This run uses the IHP SG13G2 PDK with a modified .lib file. The gates' delay, capacitance and power values were changed, so the results differ from those of the original IHP SG13G2. The other PDK files (.lef, .gds, wire RC) are unchanged.

$ cat config.mk
export PLATFORM = ihp-sg13g2
export DESIGN_NAME = pet_cmd_scheduler
export DESIGN_NICKNAME = d
export VERILOG_FILES = /design/src/rtl/pet_cmd_scheduler_pkg.sv /design/src/rtl/btn_conditioner.sv /design/src/rtl/pet_cmd_scheduler.sv
export SDC_FILE = /design/constraint.sdc
export NUM_CORES = 1
export LEC_CHECK = 0
export BUFFER_PORTS_ARGS = -buffer_cell sg13g2_buf_1
export CORE_AREA = 22 22 265 268
export CTS_CLUSTER_DIAMETER = 100
export DETAILED_ROUTE_END_ITERATION = 12
export DIE_AREA = 0 0 287 290
export GPL_TIMING_DRIVEN = 0
export LIB_FILES = /design/modified/sg13g2_stdcell_typ_1p20V_25C.lib
export SLEW_MARGIN = 20
export SYNTH_ARGS = -nofsm -noshare
export SYNTH_HDL_FRONTEND = slang
export SYNTH_SLANG_ARGS = --single-unit
$ cat constraint.sdc
create_clock -name clk -period 4.5 [get_ports clk]
set_input_delay 0.675 -clock clk [delete_from_list [all_inputs] [get_ports clk]]
set_output_delay 0.675 -clock clk [all_outputs]
set_load 0.05 [all_outputs]
$ cat src/rtl/pet_cmd_scheduler_pkg.sv
// pet_cmd_scheduler_pkg: shared state encodings, pend bit indices and test-code limits
// for the pet command scheduler.
package pet_cmd_scheduler_pkg;
   typedef enum logic [2:0] {ST_IDLE, ST_ISSUE, ST_GAP, ST_TSEL, ST_TCOMMIT} state_t;
   localparam int P_PLAY  = 0;
   localparam int P_FEED  = 1;
   localparam int P_SLEEP = 2;
   localparam int P_AWAKE = 3;
   localparam logic [3:0] TC_FIRST = 4'd1;
   localparam logic [3:0] TC_LAST  = 4'd9;
   // One-hot of the highest-priority pending command (awake > sleep > feed > play).
   function automatic logic [3:0] pick_prio(input logic [3:0] pend);
      pick_prio = pend[P_AWAKE] ? 4'b1000 : pend[P_SLEEP] ? 4'b0100 :
                  pend[P_FEED]  ? 4'b0010 : pend[P_PLAY]  ? 4'b0001 : 4'b0000;
   endfunction
endpackage

$ cat src/rtl/btn_conditioner.sv
// btn_conditioner: 2-FF synchroniser, debounce and rise detect for one raw input.
module btn_conditioner #(
   parameter int DEB_CYC = 50000
) (
   input  logic clk,
   input  logic rst,
   input  logic i_raw,
   output logic o_level,
   output logic o_rise
);
   localparam int CW = $clog2(DEB_CYC + 1);
   logic r_s1, r_s2, r_level, r_rise;
   logic [CW-1:0] r_cnt;
   logic w_diff, w_flip;
   assign w_diff = r_s2 ^ r_level;
   assign w_flip = w_diff && (r_cnt == CW'(DEB_CYC - 1));
   always_ff @(posedge clk or posedge rst)
      if (rst) begin
         r_s1    <= 1'b0;
         r_s2    <= 1'b0;
         r_cnt   <= '0;
         r_level <= 1'b0;
         r_rise  <= 1'b0;
      end else begin
         r_s1    <= i_raw;
         r_s2    <= r_s1;
         r_cnt   <= (w_diff && !w_flip) ? r_cnt + 1'b1 : '0;
         r_level <= w_flip ? ~r_level : r_level;
         r_rise  <= w_flip && !r_level;
      end
   assign o_level = r_level;
   assign o_rise  = r_rise;
endmodule

$ cat src/rtl/pet_cmd_scheduler.sv
// pet_cmd_scheduler: conditions buttons, queues presses and issues stretched commands
// and test-mode selections to the pet core.
module pet_cmd_scheduler
   import pet_cmd_scheduler_pkg::*;
#(
   parameter int DEB_CYC      = 50000,
   parameter int CMD_HOLD     = 100000,
   parameter int GAP_CYC      = 1000,
   parameter int TSEL_TIMEOUT = 5000000
) (
   input  logic       clk,
   input  logic       rst,
   input  logic       btn_sleep,
   input  logic       btn_awake,
   input  logic       btn_feed,
   input  logic       btn_play,
   input  logic       btn_test,
   input  logic       giro_raw,
   output logic       cmd_sleep,
   output logic       cmd_awake,
   output logic       cmd_feed,
   output logic       cmd_play,
   output logic       giro,
   output logic       test_level,
   output logic [3:0] pulse_test,
   output logic       busy
);
   localparam int HW = $clog2(CMD_HOLD + 1);
   localparam int GW = $clog2(GAP_CYC + 1);
   localparam int TW = $clog2(TSEL_TIMEOUT + 1);
   localparam int B_TEST = 4;
   localparam int B_GIRO = 5;

   logic [5:0] w_raw, w_lvl, w_rise;
   logic       w_unused;
   state_t     r_state, w_state_n;
   logic [3:0] r_pend, w_pend_n, r_cmd, w_cmd_n, r_sel, w_sel_n, r_pulse, w_pulse_n;
   logic [3:0] w_pick, w_sel_inc, w_commit;
   logic [HW-1:0] r_hold, w_hold_n;
   logic [GW-1:0] r_gap, w_gap_n;
   logic [TW-1:0] r_tout, w_tout_n;
   logic       r_test, r_busy;

   // Bits 3:0 line up with the pend vector so rises can be OR-ed in directly.
   assign w_raw[P_PLAY]  = btn_play;
   assign w_raw[P_FEED]  = btn_feed;
   assign w_raw[P_SLEEP] = btn_sleep;
   assign w_raw[P_AWAKE] = btn_awake;
   assign w_raw[B_TEST]  = btn_test;
   assign w_raw[B_GIRO]  = giro_raw;

   for (genvar i = 0; i < 6; i++) begin : g_btn
      btn_conditioner #(.DEB_CYC(DEB_CYC)) u_btn (
         .clk(clk), .rst(rst), .i_raw(w_raw[i]), .o_level(w_lvl[i]), .o_rise(w_rise[i])
      );
   end
   assign w_unused = ^{w_lvl[4:0], w_rise[B_GIRO]};

   assign w_pick    = pick_prio(r_pend);
   assign w_sel_inc = (r_sel == TC_LAST) ? TC_FIRST : r_sel + 4'd1;
   // A feed and awake in the same cycle commit the already-incremented code.
   assign w_commit  = w_rise[P_FEED] ? w_sel_inc : r_sel;

   always_comb begin
      w_state_n = r_state;
      w_pend_n  = (r_state == ST_TSEL || r_state == ST_TCOMMIT) ? r_pend : r_pend | w_rise[3:0];
      w_cmd_n   = r_cmd;
      w_sel_n   = r_sel;
      w_pulse_n = r_pulse;
      w_hold_n  = r_hold;
      w_gap_n   = r_gap;
      w_tout_n  = r_tout;
      case (r_state)
         ST_IDLE:
            if (w_rise[B_TEST]) begin
               w_state_n = ST_TSEL;
               w_pend_n  = '0;
               w_sel_n   = '0;
               w_tout_n  = '0;
            end else if (|r_pend) begin
               w_state_n = ST_ISSUE;
               w_pend_n  = w_pend_n & ~w_pick;
               w_cmd_n   = w_pick;
               w_hold_n  = HW'(CMD_HOLD - 1);
            end
         ST_ISSUE:
            if (r_hold == '0) begin
               w_state_n = ST_GAP;
               w_cmd_n   = '0;
               w_gap_n   = GW'(GAP_CYC - 1);
            end else w_hold_n = r_hold - 1'b1;
         ST_GAP:
            if (r_gap == '0) w_state_n = ST_IDLE;
            else w_gap_n = r_gap - 1'b1;
         ST_TSEL:
            if (w_rise[P_AWAKE] && w_commit != '0) begin
               w_state_n = ST_TCOMMIT;
               w_pulse_n = w_commit;
               w_hold_n  = HW'(CMD_HOLD - 1);
            end else if (w_rise[P_FEED] || w_rise[P_AWAKE]) begin
               w_sel_n  = w_commit;
               w_tout_n = '0;
            end else if (r_tout == TW'(TSEL_TIMEOUT - 1)) begin
               w_state_n = ST_TCOMMIT;
               w_pulse_n = TC_FIRST;
               w_hold_n  = HW'(CMD_HOLD - 1);
            end else w_tout_n = r_tout + 1'b1;
         ST_TCOMMIT:
            if (r_hold == '0) begin
               w_state_n = ST_IDLE;
               w_pulse_n = '0;
            end else w_hold_n = r_hold - 1'b1;
         default: w_state_n = ST_IDLE;
      endcase
   end

   always_ff @(posedge clk or posedge rst)
      if (rst) begin
         r_state <= ST_IDLE;
         r_pend  <= '0;
         r_cmd   <= '0;
         r_sel   <= '0;
         r_pulse <= '0;
         r_hold  <= '0;
         r_gap   <= '0;
         r_tout  <= '0;
         r_test  <= 1'b0;
         r_busy  <= 1'b0;
      end else begin
         r_state <= w_state_n;
         r_pend  <= w_pend_n;
         r_cmd   <= w_cmd_n;
         r_sel   <= w_sel_n;
         r_pulse <= w_pulse_n;
         r_hold  <= w_hold_n;
         r_gap   <= w_gap_n;
         r_tout  <= w_tout_n;
         r_test  <= (w_state_n == ST_TSEL);
         r_busy  <= (w_state_n != ST_IDLE);
      end

   assign cmd_sleep  = r_cmd[P_SLEEP];
   assign cmd_awake  = r_cmd[P_AWAKE];
   assign cmd_feed   = r_cmd[P_FEED];
   assign cmd_play   = r_cmd[P_PLAY];
   assign giro       = w_lvl[B_GIRO];
   assign test_level = r_test;
   assign pulse_test = r_pulse;
   assign busy       = r_busy;
endmodule
$ cat ihp-sg13g2_excerpts/config.mk
# From ihp-sg13g2/config.mk (excerpt)
# A value set with ?= is a default, which the design's own settings replace.
export DONT_USE_CELLS += \
sg13g2_lgcp_1 \
sg13g2_sighold \
sg13g2_slgcp_1 \
sg13g2_dfrbp_2
export CORE_MARGIN ?= 17.5
export PLACE_DENSITY ?= 0.65
export MIN_ROUTING_LAYER    ?= Metal2
export MAX_ROUTING_LAYER    ?= Metal5
$ cat ihp-sg13g2_excerpts/tech.lef
# From ihp-sg13g2/lef/sg13g2_tech.lef (excerpt)
LAYER Metal2
  TYPE ROUTING ;
  DIRECTION VERTICAL ;
  PITCH 0.48 ;
  WIDTH 0.20 ;
END Metal2
LAYER Metal3
  TYPE ROUTING ;
  DIRECTION HORIZONTAL ;
  PITCH 0.42 ;
  WIDTH 0.20 ;
END Metal3
LAYER Metal4
  TYPE ROUTING ;
  DIRECTION VERTICAL ;
  PITCH 0.48 ;
  WIDTH 0.20 ;
END Metal4
LAYER Metal5
  TYPE ROUTING ;
  DIRECTION HORIZONTAL ;
  PITCH 0.42 ;
  WIDTH 0.20 ;
END Metal5
# From ihp-sg13g2/lef/sg13g2_stdcell.lef (excerpt)
SITE CoreSite
  CLASS CORE ;
  SIZE 0.48 BY 3.78 ;
END CoreSite
$ cat ihp-sg13g2_excerpts/setRC.tcl
# From ihp-sg13g2/setRC.tcl (excerpt)
# Resistance in kohm and capacitance in pF, per um of wire. Final timing uses extracted values instead.
set_layer_rc -layer Metal2 -resistance 2.53519E-03 -capacitance 1.69121E-04
set_layer_rc -layer Metal3 -resistance 1.54329E-03 -capacitance 1.82832E-04
set_layer_rc -layer Metal4 -resistance 6.31424E-04 -capacitance 1.66454E-04
set_layer_rc -layer Metal5 -resistance 6.84051E-04 -capacitance 8.57431E-05
set_wire_rc -signal -resistance 2.07259E-03 -capacitance 1.73072E-04
set_wire_rc -clock -resistance 2.48603E-03 -capacitance 1.44812E-04
$ cat ihp-sg13g2_excerpts/modified/cells.lib
/* Modified .lib (not the original IHP SG13G2 values) */
/* An excerpt, not the whole library; the values are the modified ones that the flow read. Cells:
   for some kinds of gate, the type with the most instances after synthesis of the first run. Some
   cells of the worst setup path after synthesis of the first run are included. Delay tables are
   given for some arcs of that path, cut to the rows and columns near its slews and loads. Further
   tables are examples, with their first few index points only. Other cells, attributes and tables
   are omitted. */
/* /design/modified/sg13g2_stdcell_typ_1p20V_25C.lib (modified) */
library (sg13g2_stdcell_typ_1p20V_25C) {
  delay_model : table_lookup;
  capacitive_load_unit (1,pf);
  leakage_power_unit : "1pW";
  time_unit : "1ns";
  voltage_unit : "1V";
  nom_voltage : 1.2;
  power_lut_template (POWER_7x7ds1) {
    variable_1 : input_transition_time;
    variable_2 : total_output_net_capacitance;
  }
  lu_table_template (TIMING_DELAY_7x7ds1) {
    variable_1 : input_net_transition;
    variable_2 : total_output_net_capacitance;
  }
  power_lut_template (passive_POWER_7x1ds1) {
    variable_1 : input_transition_time;
  }
  cell (sg13g2_a21oi_1) {
    area : 9.072;
    cell_leakage_power : 83.5682;
    pin (Y) {
      direction : "output";
      function : "!((A1*A2)+B1)";
      timing () {
        related_pin : "A1";
        timing_sense : negative_unate;
        timing_type : combinational;
        cell_rise (TIMING_DELAY_7x7ds1) {
          index_1 ("0.0186, 0.0966, 0.174");
          index_2 ("0.001, 0.0234, 0.039");
          values ( \
            "0.03659, 0.139388, 0.209614", \
            "0.0566653, 0.164706, 0.235263", \
            "0.0676545, 0.185993, 0.257447" \
          );
        }
      }
    }
    pin (A1) {
      direction : "input";
      capacitance : 0.00316462;
    }
    pin (A2) {
      direction : "input";
      capacitance : 0.00320196;
    }
    pin (B1) {
      direction : "input";
      capacitance : 0.0030222;
    }
  }
  cell (sg13g2_and2_1) {
    area : 9.072;
    cell_leakage_power : 64.6767;
    pin (X) {
      direction : "output";
      function : "(A*B)";
    }
    pin (A) {
      direction : "input";
      capacitance : 0.00343246;
    }
    pin (B) {
      direction : "input";
      capacitance : 0.00342376;
    }
  }
  cell (sg13g2_and3_1) {
    area : 12.7008;
    pin (X) {
      direction : "output";
      function : "(A*B*C)";
      timing () {
        related_pin : "B";
        timing_sense : positive_unate;
        timing_type : combinational;
        cell_rise (TIMING_DELAY_7x7ds1) {
          index_1 ("0.0186, 0.0966, 0.174");
          index_2 ("0.001, 0.0234");
          values ( \
            "0.0673913, 0.118709", \
            "0.0882511, 0.140059", \
            "0.103738, 0.156678" \
          );
        }
      }
    }
    pin (A) {
      direction : "input";
      capacitance : 0.00342322;
    }
    pin (B) {
      direction : "input";
      capacitance : 0.00339445;
    }
    pin (C) {
      direction : "input";
      capacitance : 0.00340535;
    }
  }
  cell (sg13g2_buf_1) {
    area : 7.2576;
    cell_leakage_power : 62.8807;
    pin (X) {
      direction : "output";
      function : "A";
    }
    pin (A) {
      direction : "input";
      capacitance : 0.00269343;
    }
  }
  cell (sg13g2_buf_8) {
    area : 23.5872;
    pin (X) {
      direction : "output";
      function : "A";
      timing () {
        related_pin : "A";
        timing_sense : positive_unate;
        timing_type : combinational;
        cell_rise (TIMING_DELAY_7x7ds1) {
          index_1 ("0.0186, 0.0966");
          index_2 ("0.001, 0.1872, 0.312");
          values ( \
            "0.0486072, 0.111979, 0.150143", \
            "0.0815003, 0.145895, 0.183929" \
          );
        }
      }
    }
    pin (A) {
      direction : "input";
      capacitance : 0.0101933;
    }
  }
  cell (sg13g2_dfrbpq_1) {
    area : 48.9888;
    cell_leakage_power : 204.206;
    pin (Q) {
      direction : "output";
      function : "IQ";
      timing () {
        related_pin : "CLK";
        timing_sense : non_unate;
        timing_type : rising_edge;
        cell_rise (TIMING_DELAY_7x7ds1) {
          index_1 ("0.0186, 0.0966, 0.174");
          index_2 ("0.001, 0.0234, 0.039");
          values ( \
            "0.104729, 0.148443, 0.177464", \
            "0.129902, 0.174, 0.2031", \
            "0.1471, 0.191118, 0.22021" \
          );
        }
      }
    }
    pin (CLK) {
      direction : "input";
      capacitance : 0.00315744;
      internal_power () {
        rise_power (passive_POWER_7x1ds1) {
          index_1 ("0.0186, 0.0966, 0.174");
          values ( \
            "0.00839557, 0.00810198, 0.00812204" \
          );
        }
      }
    }
    pin (D) {
      direction : "input";
      capacitance : 0.00161837;
    }
    pin (RESET_B) {
      direction : "input";
      capacitance : 0.00579879;
    }
    ff (IQ,IQN) {
      clear : "RESET_B'";
      clocked_on : "CLK";
      next_state : "D";
    }
  }
  cell (sg13g2_inv_1) {
    area : 5.4432;
    cell_leakage_power : 40.9521;
    pin (Y) {
      direction : "output";
      function : "!(A)";
    }
    pin (A) {
      direction : "input";
      capacitance : 0.00432985;
    }
  }
  cell (sg13g2_inv_2) {
    area : 7.2576;
    pin (Y) {
      direction : "output";
      function : "!(A)";
      timing () {
        related_pin : "A";
        timing_sense : negative_unate;
        timing_type : combinational;
        cell_fall (TIMING_DELAY_7x7ds1) {
          index_1 ("0.0186, 0.0966");
          index_2 ("0.001, 0.0468, 0.078");
          values ( \
            "0.0167837, 0.0695169, 0.102971", \
            "0.0331916, 0.113732, 0.150389" \
          );
        }
      }
    }
    pin (A) {
      direction : "input";
      capacitance : 0.00856907;
    }
  }
  cell (sg13g2_mux2_1) {
    area : 18.144;
    cell_leakage_power : 184.754;
    pin (X) {
      direction : "output";
      function : "(!S*A0)+(S*A1)";
      timing () {
        related_pin : "A0";
        timing_sense : positive_unate;
        timing_type : combinational;
        cell_rise (TIMING_DELAY_7x7ds1) {
          index_1 ("0.0186, 0.0966, 0.174");
          index_2 ("0.001, 0.0234, 0.039");
          values ( \
            "0.0505456, 0.0957274, 0.124127", \
            "0.0732667, 0.118661, 0.147123", \
            "0.0887282, 0.134694, 0.163247" \
          );
        }
      }
    }
    pin (A0) {
      direction : "input";
      capacitance : 0.00417083;
    }
    pin (A1) {
      direction : "input";
      capacitance : 0.00432692;
    }
    pin (S) {
      direction : "input";
      capacitance : 0.00757546;
    }
  }
  cell (sg13g2_nand2_1) {
    area : 7.2576;
    cell_leakage_power : 50.3723;
    pin (Y) {
      direction : "output";
      function : "!(A*B)";
    }
    pin (A) {
      direction : "input";
      capacitance : 0.00300137;
    }
    pin (B) {
      direction : "input";
      capacitance : 0.00309724;
    }
  }
  cell (sg13g2_nand2_2) {
    area : 10.8864;
    pin (Y) {
      direction : "output";
      function : "!(A*B)";
      timing () {
        related_pin : "B";
        timing_sense : negative_unate;
        timing_type : combinational;
        cell_rise (TIMING_DELAY_7x7ds1) {
          index_1 ("0.0186, 0.0966, 0.174");
          index_2 ("0.001, 0.0468");
          values ( \
            "0.0159983, 0.0587111", \
            "0.0317023, 0.0867776", \
            "0.0397796, 0.10923" \
          );
        }
      }
    }
    pin (A) {
      direction : "input";
      capacitance : 0.00581528;
    }
    pin (B) {
      direction : "input";
      capacitance : 0.00594166;
    }
  }
  cell (sg13g2_nor2_1) {
    area : 7.2576;
    cell_leakage_power : 38.1448;
    pin (Y) {
      direction : "output";
      function : "!(A+B)";
      internal_power () {
        related_pin : "B";
        rise_power (POWER_7x7ds1) {
          index_1 ("0.0186, 0.0966, 0.174");
          index_2 ("0.001, 0.0234, 0.039");
          values ( \
            "0.00148145, 0.00175854, 0.0017602", \
            "0.00142613, 0.00159055, 0.00161411", \
            "0.00152832, 0.00157588, 0.00158851" \
          );
        }
      }
    }
    pin (A) {
      direction : "input";
      capacitance : 0.00392248;
    }
    pin (B) {
      direction : "input";
      capacitance : 0.00376559;
    }
  }
  cell (sg13g2_nor4_2) {
    area : 21.7728;
    pin (Y) {
      direction : "output";
      function : "!(A+B+C+D)";
      timing () {
        related_pin : "A";
        timing_sense : negative_unate;
        timing_type : combinational;
        cell_rise (TIMING_DELAY_7x7ds1) {
          index_1 ("0.0186, 0.0966, 0.174");
          index_2 ("0.001, 0.0468, 0.078");
          values ( \
            "0.0800669, 0.278002, 0.410756", \
            "0.0983952, 0.296726, 0.429957", \
            "0.110386, 0.310791, 0.444172" \
          );
        }
      }
    }
    pin (A) {
      direction : "input";
      capacitance : 0.00742896;
    }
    pin (B) {
      direction : "input";
      capacitance : 0.00737514;
    }
    pin (C) {
      direction : "input";
      capacitance : 0.00731696;
    }
    pin (D) {
      direction : "input";
      capacitance : 0.00713882;
    }
  }
  cell (sg13g2_o21ai_1) {
    area : 9.072;
    cell_leakage_power : 59.5208;
    pin (Y) {
      direction : "output";
      function : "!((A1+A2)*B1)";
      timing () {
        related_pin : "A1";
        timing_sense : negative_unate;
        timing_type : combinational;
        cell_fall (TIMING_DELAY_7x7ds1) {
          index_1 ("0.0186, 0.0966");
          index_2 ("0.001, 0.0234, 0.039");
          values ( \
            "0.028269, 0.0862442, 0.125719", \
            "0.0446594, 0.107699, 0.147458" \
          );
        }
      }
    }
    pin (A1) {
      direction : "input";
      capacitance : 0.00404586;
    }
    pin (A2) {
      direction : "input";
      capacitance : 0.00400872;
    }
    pin (B1) {
      direction : "input";
      capacitance : 0.00385156;
    }
  }
  cell (sg13g2_or2_1) {
    area : 9.072;
    cell_leakage_power : 51.7028;
    pin (X) {
      direction : "output";
      function : "(A+B)";
    }
    pin (A) {
      direction : "input";
      capacitance : 0.00338219;
    }
    pin (B) {
      direction : "input";
      capacitance : 0.00314705;
    }
  }
  cell (sg13g2_or4_1) {
    area : 14.5152;
    pin (X) {
      direction : "output";
      function : "(A+B+C+D)";
      timing () {
        related_pin : "A";
        timing_sense : positive_unate;
        timing_type : combinational;
        cell_fall (TIMING_DELAY_7x7ds1) {
          index_1 ("0.0186, 0.0966, 0.174");
          index_2 ("0.001, 0.0234");
          values ( \
            "0.160239, 0.235031", \
            "0.182759, 0.257532", \
            "0.199003, 0.274315" \
          );
        }
      }
    }
    pin (A) {
      direction : "input";
      capacitance : 0.00354535;
    }
    pin (B) {
      direction : "input";
      capacitance : 0.0034211;
    }
    pin (C) {
      direction : "input";
      capacitance : 0.00337621;
    }
    pin (D) {
      direction : "input";
      capacitance : 0.00326374;
    }
  }
  cell (sg13g2_xnor2_1) {
    area : 14.5152;
    cell_leakage_power : 103.227;
    pin (Y) {
      direction : "output";
      function : "!(A^B)";
      timing () {
        related_pin : "A";
        timing_sense : non_unate;
        timing_type : combinational;
        cell_rise (TIMING_DELAY_7x7ds1) {
          index_1 ("0.0186, 0.0966, 0.174");
          index_2 ("0.001, 0.0234");
          values ( \
            "0.0516763, 0.177094", \
            "0.0778409, 0.207654", \
            "0.0940948, 0.234049" \
          );
        }
      }
      internal_power () {
        related_pin : "B";
        rise_power (POWER_7x7ds1) {
          index_1 ("0.0186, 0.0966, 0.174");
          index_2 ("0.001, 0.0234, 0.039");
          values ( \
            "0.00930695, 0.00926827, 0.00905712", \
            "0.00891244, 0.00909689, 0.00905207", \
            "0.00891897, 0.0091132, 0.00904886" \
          );
        }
      }
    }
    pin (A) {
      direction : "input";
      capacitance : 0.00702724;
    }
    pin (B) {
      direction : "input";
      capacitance : 0.00636039;
    }
  }
}
The following results are with the modified .lib, not the original.
* Cells and area after synthesis of the first run, for the excerpt's cell types *
instances and area
  cell type         number  area of all instances (µm²)
  dfrbpq_1          190     9307.9
  nor2_1            150     1088.6
  nand2_1           77      558.8
  xnor2_1           56      812.9
  a21oi_1           53      480.8
  o21ai_1           51      462.7
  inv_1             39      212.3
  buf_1             22      159.7
  and2_1            20      181.4
  mux2_1            13      235.9
  or2_1             11      99.8
  and3_1            7       88.9
  or4_1             6       87.1
  buf_8             5       117.9
  nor4_2            3       65.3
  nand2_2           1       10.9
  inv_2             1       7.3
  other types (19)  314     3506.8
  all cells         1019    17485.0

* Slew, load and delay along the worst setup path after synthesis of the first run *
No wires, ideal clock.

start of the path
  path type = reg-to-reg
  clock arrival at the launching flip-flop = 0.0000 ns

arc by arc
  cell type  pins    edge in and out  input transition (ns)  fanout  load (pF)  arc delay (ns)
  dfrbpq_1   CLK->Q  rise->rise       0.0000                 5       0.0164     0.1287
  and3_1     B->X    rise->rise       0.0511                 1       0.0104     0.0976
  buf_8      A->X    rise->rise       0.0410                 8       0.0274     0.0671
  nand4_1    D->Y    rise->fall       0.0244                 1       0.0042     0.0718
  buf_4      A->X    fall->fall       0.0614                 4       0.0216     0.0847
  nor4_2     A->Y    fall->rise       0.0284                 2       0.0080     0.1128
  o21ai_1    A1->Y   rise->fall       0.0958                 1       0.0042     0.0536
  buf_4      A->X    fall->fall       0.0319                 6       0.0226     0.0729
  nand2_2    B->Y    fall->rise       0.0282                 3       0.0150     0.0314
  inv_2      A->Y    rise->fall       0.0361                 6       0.0181     0.0425
  or4_1      A->X    fall->fall       0.0350                 1       0.0016     0.1671

at the end point
  arrival = 0.9302 ns
  required time = 4.4181 ns
  slack = 3.4879 ns

The following results are with the modified .lib, not the original.
==> results.json, run 1 <==
{
  "grt_pass1_wl_mm": 46.2,
  "ios": 19,
  "detailed_place_hpwl_mm": 20.4,
  "clk_pin_slew_ns": 0.03,
  "post_cts_resized": 0,
  "cts.sinks": 190,
  "r2r_end": "r_gap[1]$_DFFE_PP0P_",
  "p_leak_uw": 1.25,
  "wl_mm": 27.9,
  "seq_area_frac_synth_pct": 53.2,
  "wl_metal3_mm": 12.6,
  "worstSkewPairLatency_ns": 0.34,
  "period_share_pct": 35.3,
  "drc_errors": 0,
  "grt.total_usage_pct": 4.55,
  "cp_num_buf_inv": 8,
  "finalSetupViolations": 0,
  "crit_family": "buffers and inverters",
  "fp.dieW_um": 287,
  "syn-cell-area_sq_um": 17500,
  "initial_core_util_pct": 29.8,
  "via_per_inst": 6.33,
  "syn_avg_cell_area_sq_um": 17.2,
  "wirelength_metal2_mm": 14.6,
  "violations": "max-fanout violations",
  "regToRegSetupSlack_ns": 3.06,
  "fmax_mhz": 630,
  "final_cell_area_sq_um": 19600,
  "holdPathEnd": "g_btn[3].u_btn.r_s2$_DFF_PP0_",
  "netlist_instances": 1019,
  "tap_cells": 0,
  "yosysWarnings": 1,
  "cp_slowest_cell": "buf_1",
  "worstPathCellList": "buf_1, inv_1, buf_1, buf_1, buf_1, buf_1, buf_1, buf_1",
  "place_area_sq_um": 18100,
  "die_area_sq_um": 83200,
  "max_stage_delay_ns": 0.25,
  "die_y_um": 290,
  "crit_top_cell": "buf_1",
  "synth_fp_nets": 1027,
  "path_max_fanout": 8,
  "maxCapViolations": 0,
  "fin_util_pct": 33.3,
  "hp-class": "reg -> reg",
  "fill_cells": 3763,
  "antenna_found_initial": 0,
  "hold_buffers": 0,
  "slew_viol_final": 0,
  "cts_setup_buffers": 0,
  "worstPathArrival_ns": 1.80,
  "hp-start": "g_btn[3].u_btn.r_s1$_DFF_PP0_",
  "drt_iter0_drc": 312,
  "reg2reg_from": "r_state[2]$_DFF_PP0_",
  "cts_htree_levels": 5,
  "vias": 7271,
  "hold_path_depth": 0,
  "first_global_vias": 7491,
  "ant_nets": 0,
  "nets": 1156,
  "core-area_sq_um": 58800,
  "gp_congestion": 0.461,
  "rsz0062_at_grt": "false",
  "syn_to_final_growth_pct": 11.9,
  "tns_ns": 0,
  "hold_viol_final": 0,
  "cp-end-kind": "asynchronous set/reset pin",
  "drv_fanout": 1,
  "drive_gt1_share_pct": 8.71,
  "cts_buffers": 49,
  "startpoint_type": "input pin",
  "skew_ns": 0.00742,
  "grt_overflow": 0,
  "period_minus_slack_ns": 1.59,
  "dr_wl_metal4_um": 709,
  "worstRegToRegCells": 12,
  "dr.pass1.iters": 4,
  "clk_path_buf_depth": 3,
  "power.density_nw_per_um2": 187,
  "grt_max_degree": 17,
  "worstMarginPinSlew_ns": 0.309,
  "synth-seq-cells": 190,
  "worstSetupPathType": "in -> async",
  "whs_ns": 0.127,
  "required_ns": 4.72,
  "wl_per_cell_um": 24.3,
  "ys.flop_type": "dfrbpq_1",
  "cts.root.buffer_cell": "buf_8",
  "n_antenna_cell": 0,
  "rows": 64,
  "ys_types": 36,
  "finalPower_uw": 3660,
  "ir_drop_mv": 2.85,
  "outcome": "complete, but fails checks",
  "port-buffer-count": 18,
  "slew_headroom_pct": 87.7,
  "cts_tree": "built"
}
## synth_stat cells (5+ instances only)
| master | n | share of area (%) |
|---|---|---|
| a21o_1 | 14 | 1.0 |
| a21oi_1 | 53 | 2.7 |
| a22oi_1 | 11 | 0.68 |
| and2_1 | 20 | 1.0 |
| and3_1 | 7 | 0.51 |
| and4_1 | 10 | 0.83 |
| buf_1 | 22 | 0.91 |
| buf_2 | 18 | 0.93 |
| buf_4 | 13 | 1.1 |
| buf_8 | 5 | 0.67 |
| dfrbpq_1 | 190 | 53 |
| inv_1 | 39 | 1.2 |
| mux2_1 | 13 | 1.3 |
| nand2_1 | 77 | 3.2 |
| nand2b_1 | 14 | 0.73 |
| nand3_1 | 48 | 2.5 |
| nand3b_1 | 6 | 0.44 |
| nand4_1 | 33 | 2.1 |
| nor2_1 | 150 | 6.2 |
| nor2b_1 | 21 | 1.1 |
| nor3_1 | 39 | 2.0 |
| nor4_1 | 23 | 1.4 |
| o21ai_1 | 51 | 2.6 |
| or2_1 | 11 | 0.57 |
| or4_1 | 6 | 0.50 |
| xnor2_1 | 56 | 4.6 |
| xor2_1 | 53 | 4.4 |
## kinds of logic (layout without fill, tap and decap cells)
group / after synthesis / count (layout) / synth area share (%)
muxes: 13 / 13 / 1.35
xor gates and xnor gates: 109 / 109 / 9.05
buffers and inverters: 98 / 227 / 4.86
DFF: 190 / 190 / 53.2
AOI/OAI and AO/OA: 132 / 132 / 7.34
and+or+nand+nor: 477 / 477 / 24.2
## through the flow
stage	instances	setup slack, ns
floorplan	1019	0.322
global placement	1037	-0.965
detailed placement	1097	2.49
CTS	1148	2.87
global route	1148	2.80
finish	1148	2.91
## worst reg2reg max path: stages (launching register included)
cell and delay, ns:
dfrbpq_1 0.11, buf_2 0.11, inv_1 0.08, buf_1 0.19, nand2_1 0.09, buf_8 0.08
buf_1 0.13, a21oi_2 0.13, a21o_2 0.10, buf_8 0.06, buf_1 0.16, a21oi_1 0.08
a21oi_1 0.05
## placed cells by master (no fill, tap or decap), types with 14 or more instances in the layout
| master | instances |
|---|---|
| dfrbpq_1 | 190 |
| nor2_1 | 150 |
| buf_1 | 100 |
| nand2_1 | 77 |
| xnor2_1 | 56 |
| xor2_1 | 53 |
| a21oi_1 | 53 |
| o21ai_1 | 51 |
| nand3_1 | 48 |
| inv_1 | 39 |
| nor3_1 | 39 |
| buf_8 | 38 |
| nand4_1 | 33 |
| nor4_1 | 23 |
| nor2b_1 | 21 |
| buf_2 | 20 |
| and2_1 | 20 |
| buf_16 | 16 |
| nand2b_1 | 14 |
| a21o_1 | 14 |
## worst max-delay path by stage
| stage | start | end | cells past startpoint |
|---|---|---|---|
| final | rst | g_btn[1].u_btn.r_cnt[0]$_DFF_PP0_ | 8 |
| after floorplan | rst | busy$_DFF_PP0_ | 1 |
| after CTS | rst | g_btn[1].u_btn.r_cnt[0]$_DFF_PP0_ | 8 |
| after global routing | rst | g_btn[1].u_btn.o_level$_DFFE_PP0P_ | 8 |
| after global placement | rst | g_btn[5].u_btn.r_s2$_DFF_PP0_ | 2 |
| after detailed placement | rst | g_btn[1].u_btn.o_level$_DFFE_PP0P_ | 8 |
## registers in the layout (all words and copies together) (netlist names)
signal,count
r_hold,17
test_level,1
g_btn.u_btn.o_rise,5
r_pend,4
r_tout,23
pulse_test,4
r_sel,4
g_btn.u_btn.o_level,6
g_btn.u_btn.r_cnt,96
r_gap,10
g_btn.u_btn.r_s1,6
r_cmd,4
r_state,3
g_btn.u_btn.r_s2,6
busy,1
## layer usage
layer	track usage (%)	vias to the layer above	share of wire [%]
Metal1	-	3874	-
Metal3	7.46	108	45
Metal2	11.1	3285	52
Metal5	0	-	0.23
Metal4	0	4	2.5
## area by class of cell
| type | instances | area [sq um] | share of cell area (%) |
|---|---|---|---|
| Buffer | 58 | 630 | 3.22 |
| Clock buffer | 51 | 1520 | 7.78 |
| Inverter | 40 | 220 | 1.12 |
| Multi-Input combinational cell | 731 | 7330 | 37.4 |
| Sequential cell | 190 | 9310 | 47.6 |
| Timing Repair Buffer | 78 | 566 | 2.89 |
## power by group
group	total, uW	switching (uW)	internal [uW]
clock	1840	583	1260
combinational	60.9	43.3	17.5
sequential	1760	10.6	1750
total	3660	637	3020
Power figures use the tool's default switching activity.
==> inputs of run 2 (changes only) <==
Clock period 4.5 ns to 1.31 ns, I/O delays scaled along.
The following results are with the modified .lib, not the original.
==> run 2 against run 1 <==
Net effect: the flow still finishes with violations (max-fanout violations); routed wire length down 0.32%; die area unchanged; clock skew down 0.0016 ns; worst setup slack worse by 2.8 ns; flip-flop and latch count unchanged; register-to-register slack worse by 3.0 ns; critical path type is now reg -> reg; critical endpoint is now r_gap[5]$_DFFE_PP0P_.
==> results.json, run 2 (same netlist as run 1, synthesis figures left out) <==
{
  "tns_ns": 0,
  "required_ns": 1.56,
  "drive_gt1_share_pct": 10.2,
  "cts.sinks": 190,
  "place_area_sq_um": 18100,
  "skew_ns": 0.00586,
  "cp-end-kind": "flop",
  "ir_drop_mv": 20.2,
  "die_y_um": 290,
  "clk_path_buf_depth": 3,
  "p_leak_uw": 1.25,
  "worstSetupStartpoint": "r_state[2]$_DFF_PP0_",
  "grt_pass1_wl_mm": 46.3,
  "via_per_inst": 6.31,
  "cts_buffers": 49,
  "core-area_sq_um": 58800,
  "place_ws_ns": -0.230,
  "fp.dieW_um": 287,
  "clk_pin_slew_ns": 0.03,
  "final_cell_area_sq_um": 19800,
  "p_sw_uw": 2170,
  "slew_viol_final": 0,
  "period_share_pct": 93.5,
  "outcome": "complete, but fails checks",
  "die_area_sq_um": 83200,
  "fin_ws_ns": 0.0850,
  "reg2reg_from": "r_state[2]$_DFF_PP0_",
  "gp_congestion": 0.458,
  "power.share.clock_pct": 50.1,
  "slew_headroom_pct": 89.1,
  "power.density_nw_per_um2": 635,
  "ant_nets": 0,
  "final_cell_mix": "dfrbpq_1 (190), nor2_1 (149), buf_1 (91), nand2_1 (77), xnor2_1 (56)",
  "power_frac_comb_pct": 1.8,
  "cts_htree_levels": 5,
  "startpoint_type": "flop",
  "tap_cells": 0,
  "dr.pass1.iters": 5,
  "n_antenna_cell": 0,
  "finalSetupViolations": 0,
  "cts_tree": "built",
  "syn_to_final_growth_pct": 13.2,
  "drt_iter0_drc": 323,
  "nets": 1167,
  "seqPwrFrac_pct": 48.1,
  "swShare_pct": 17.3,
  "mostFrequentLayoutCell": "dfrbpq_1",
  "hp-start": "g_btn[4].u_btn.r_s1$_DFF_PP0_",
  "rows": 64,
  "grt_overflow": 0,
  "ios": 19,
  "worstSkewPairLatency_ns": 0.34,
  "worstPathArrival_ns": 1.48,
  "period_minus_slack_ns": 1.23,
  "hp-class": "reg -> reg",
  "port-buffer-count": 18,
  "drv_fanout": 1,
  "vias": 7318,
  "intPower_uw": 10400,
  "fill_cells": 3735,
  "antenna_found_initial": 0,
  "worstSetupPathType": "reg -> reg",
  "drc_errors": 0,
  "violations": "max-fanout violations",
  "grt.total_usage_pct": 4.55,
  "first_global_vias": 7476,
  "wl_per_cell_um": 24.0,
  "cts.root.buffer_cell": "buf_8",
  "maxCapViolations": 0,
  "wl_mm": 27.8,
  "initial_core_util_pct": 29.8,
  "worstMarginPinSlew_ns": 0.273,
  "detailed_place_hpwl_mm": 20.2,
  "largest_reg_flops": 96,
  "grt_max_degree": 17,
  "path_max_fanout": 8,
  "instances_no_fill": 1159,
  "placed_cells": 1097,
  "largestRegisters": "g_btn.u_btn.r_cnt x96, r_tout x23, r_hold x17",
  "max_flop_register": "g_btn.u_btn.r_cnt",
  "hold_viol_final": 0,
  "fmax_mhz": 816
}
[run 2: cell types whose count changed in the layout (fill, tap and decap cells not counted), moves of 6 or more]
cell           delta
dlygate4sd3_1     +6
buf_2             +8
buf_1             -9
buf_4             +6
[run 2: critical path, cell delays in order, from the launching register on]
cell and delay [ns]:
dfrbpq_1 0.11, buf_2 0.11, inv_1 0.09, buf_4 0.12, nand2_1 0.05, buf_8 0.07, buf_1 0.12, a21oi_2 0.08
a21o_2 0.08, buf_8 0.07, buf_2 0.11, o21ai_1 0.05, a22oi_1 0.07
[run 2: path summary, 6_finish.rpt]
kind | to | slack, ns | cells past startpoint
min in group asynchronous | r_gap[6]$_DFFE_PP0P_ | 0.38 | 4
worst max-delay path | r_gap[5]$_DFFE_PP0P_ | 0.08 | 12
worst min register to register | g_btn[4].u_btn.r_s2$_DFF_PP0_ | 0.13 | 0
worst min-delay path | g_btn[4].u_btn.r_s2$_DFF_PP0_ | 0.13 | 0
worst max register to register | r_gap[5]$_DFFE_PP0P_ | 0.08 | 12
max in group asynchronous | g_btn[5].u_btn.r_s1$_DFF_PP0_ | 0.16 | 7
[run 2: metal layers]
metal / up-vias / routed length, um / GRT usage, %
Metal2: 3321 / 15100 / 11.4
Metal5: - / 26 / 0
Metal3: 116 / 12100 / 7.16
Metal1: 3878 / - / -
Metal4: 3 / 554 / 0.0670
[run 2: power by group through the flow]
stage | clock network (uW) | logic [uW] | registers, uW
after global placement | 0 | 174 | 6110
after detailed placement | 0 | 213 | 6100
final | 6300 | 221 | 6050
after floorplan | 0 | 135 | 6100
after global routing | 6610 | 249 | 6050
after CTS | 6390 | 227 | 6050
[run 2: layout make-up]
type / count / area [sq um] / area share [%]
Buffer: 58 / 630 / 3.18
Sequential cell: 190 / 9310 / 47.0
Clock buffer: 51 / 1520 / 7.69
Timing Repair Buffer: 89 / 758 / 3.83
Multi-Input combinational cell: 731 / 7350 / 37.1
Inverter: 40 / 225 / 1.14
[run 2: per-stage QoR]
stage | utilization [%] | total power, uW | hold slack, ns
after detailed placement | 30.7 | 6310 | 0.123
after global routing | 33.7 | 12900 | 0.129
after CTS | 33.5 | 12700 | 0.126
after global placement | 30.0 | 6280 | 0.122
final | 33.7 | 12600 | 0.126
after floorplan | - | 6230 | 0.122
[run 2: repair_timing]
item,CTS,global route
pin swaps,0,1
setup endpoints to repair,29,38
hold buffers,6,0
gates resized for setup,9,13
setup buffers,0,5
hold endpoints to repair,6,0
cloned,0,0
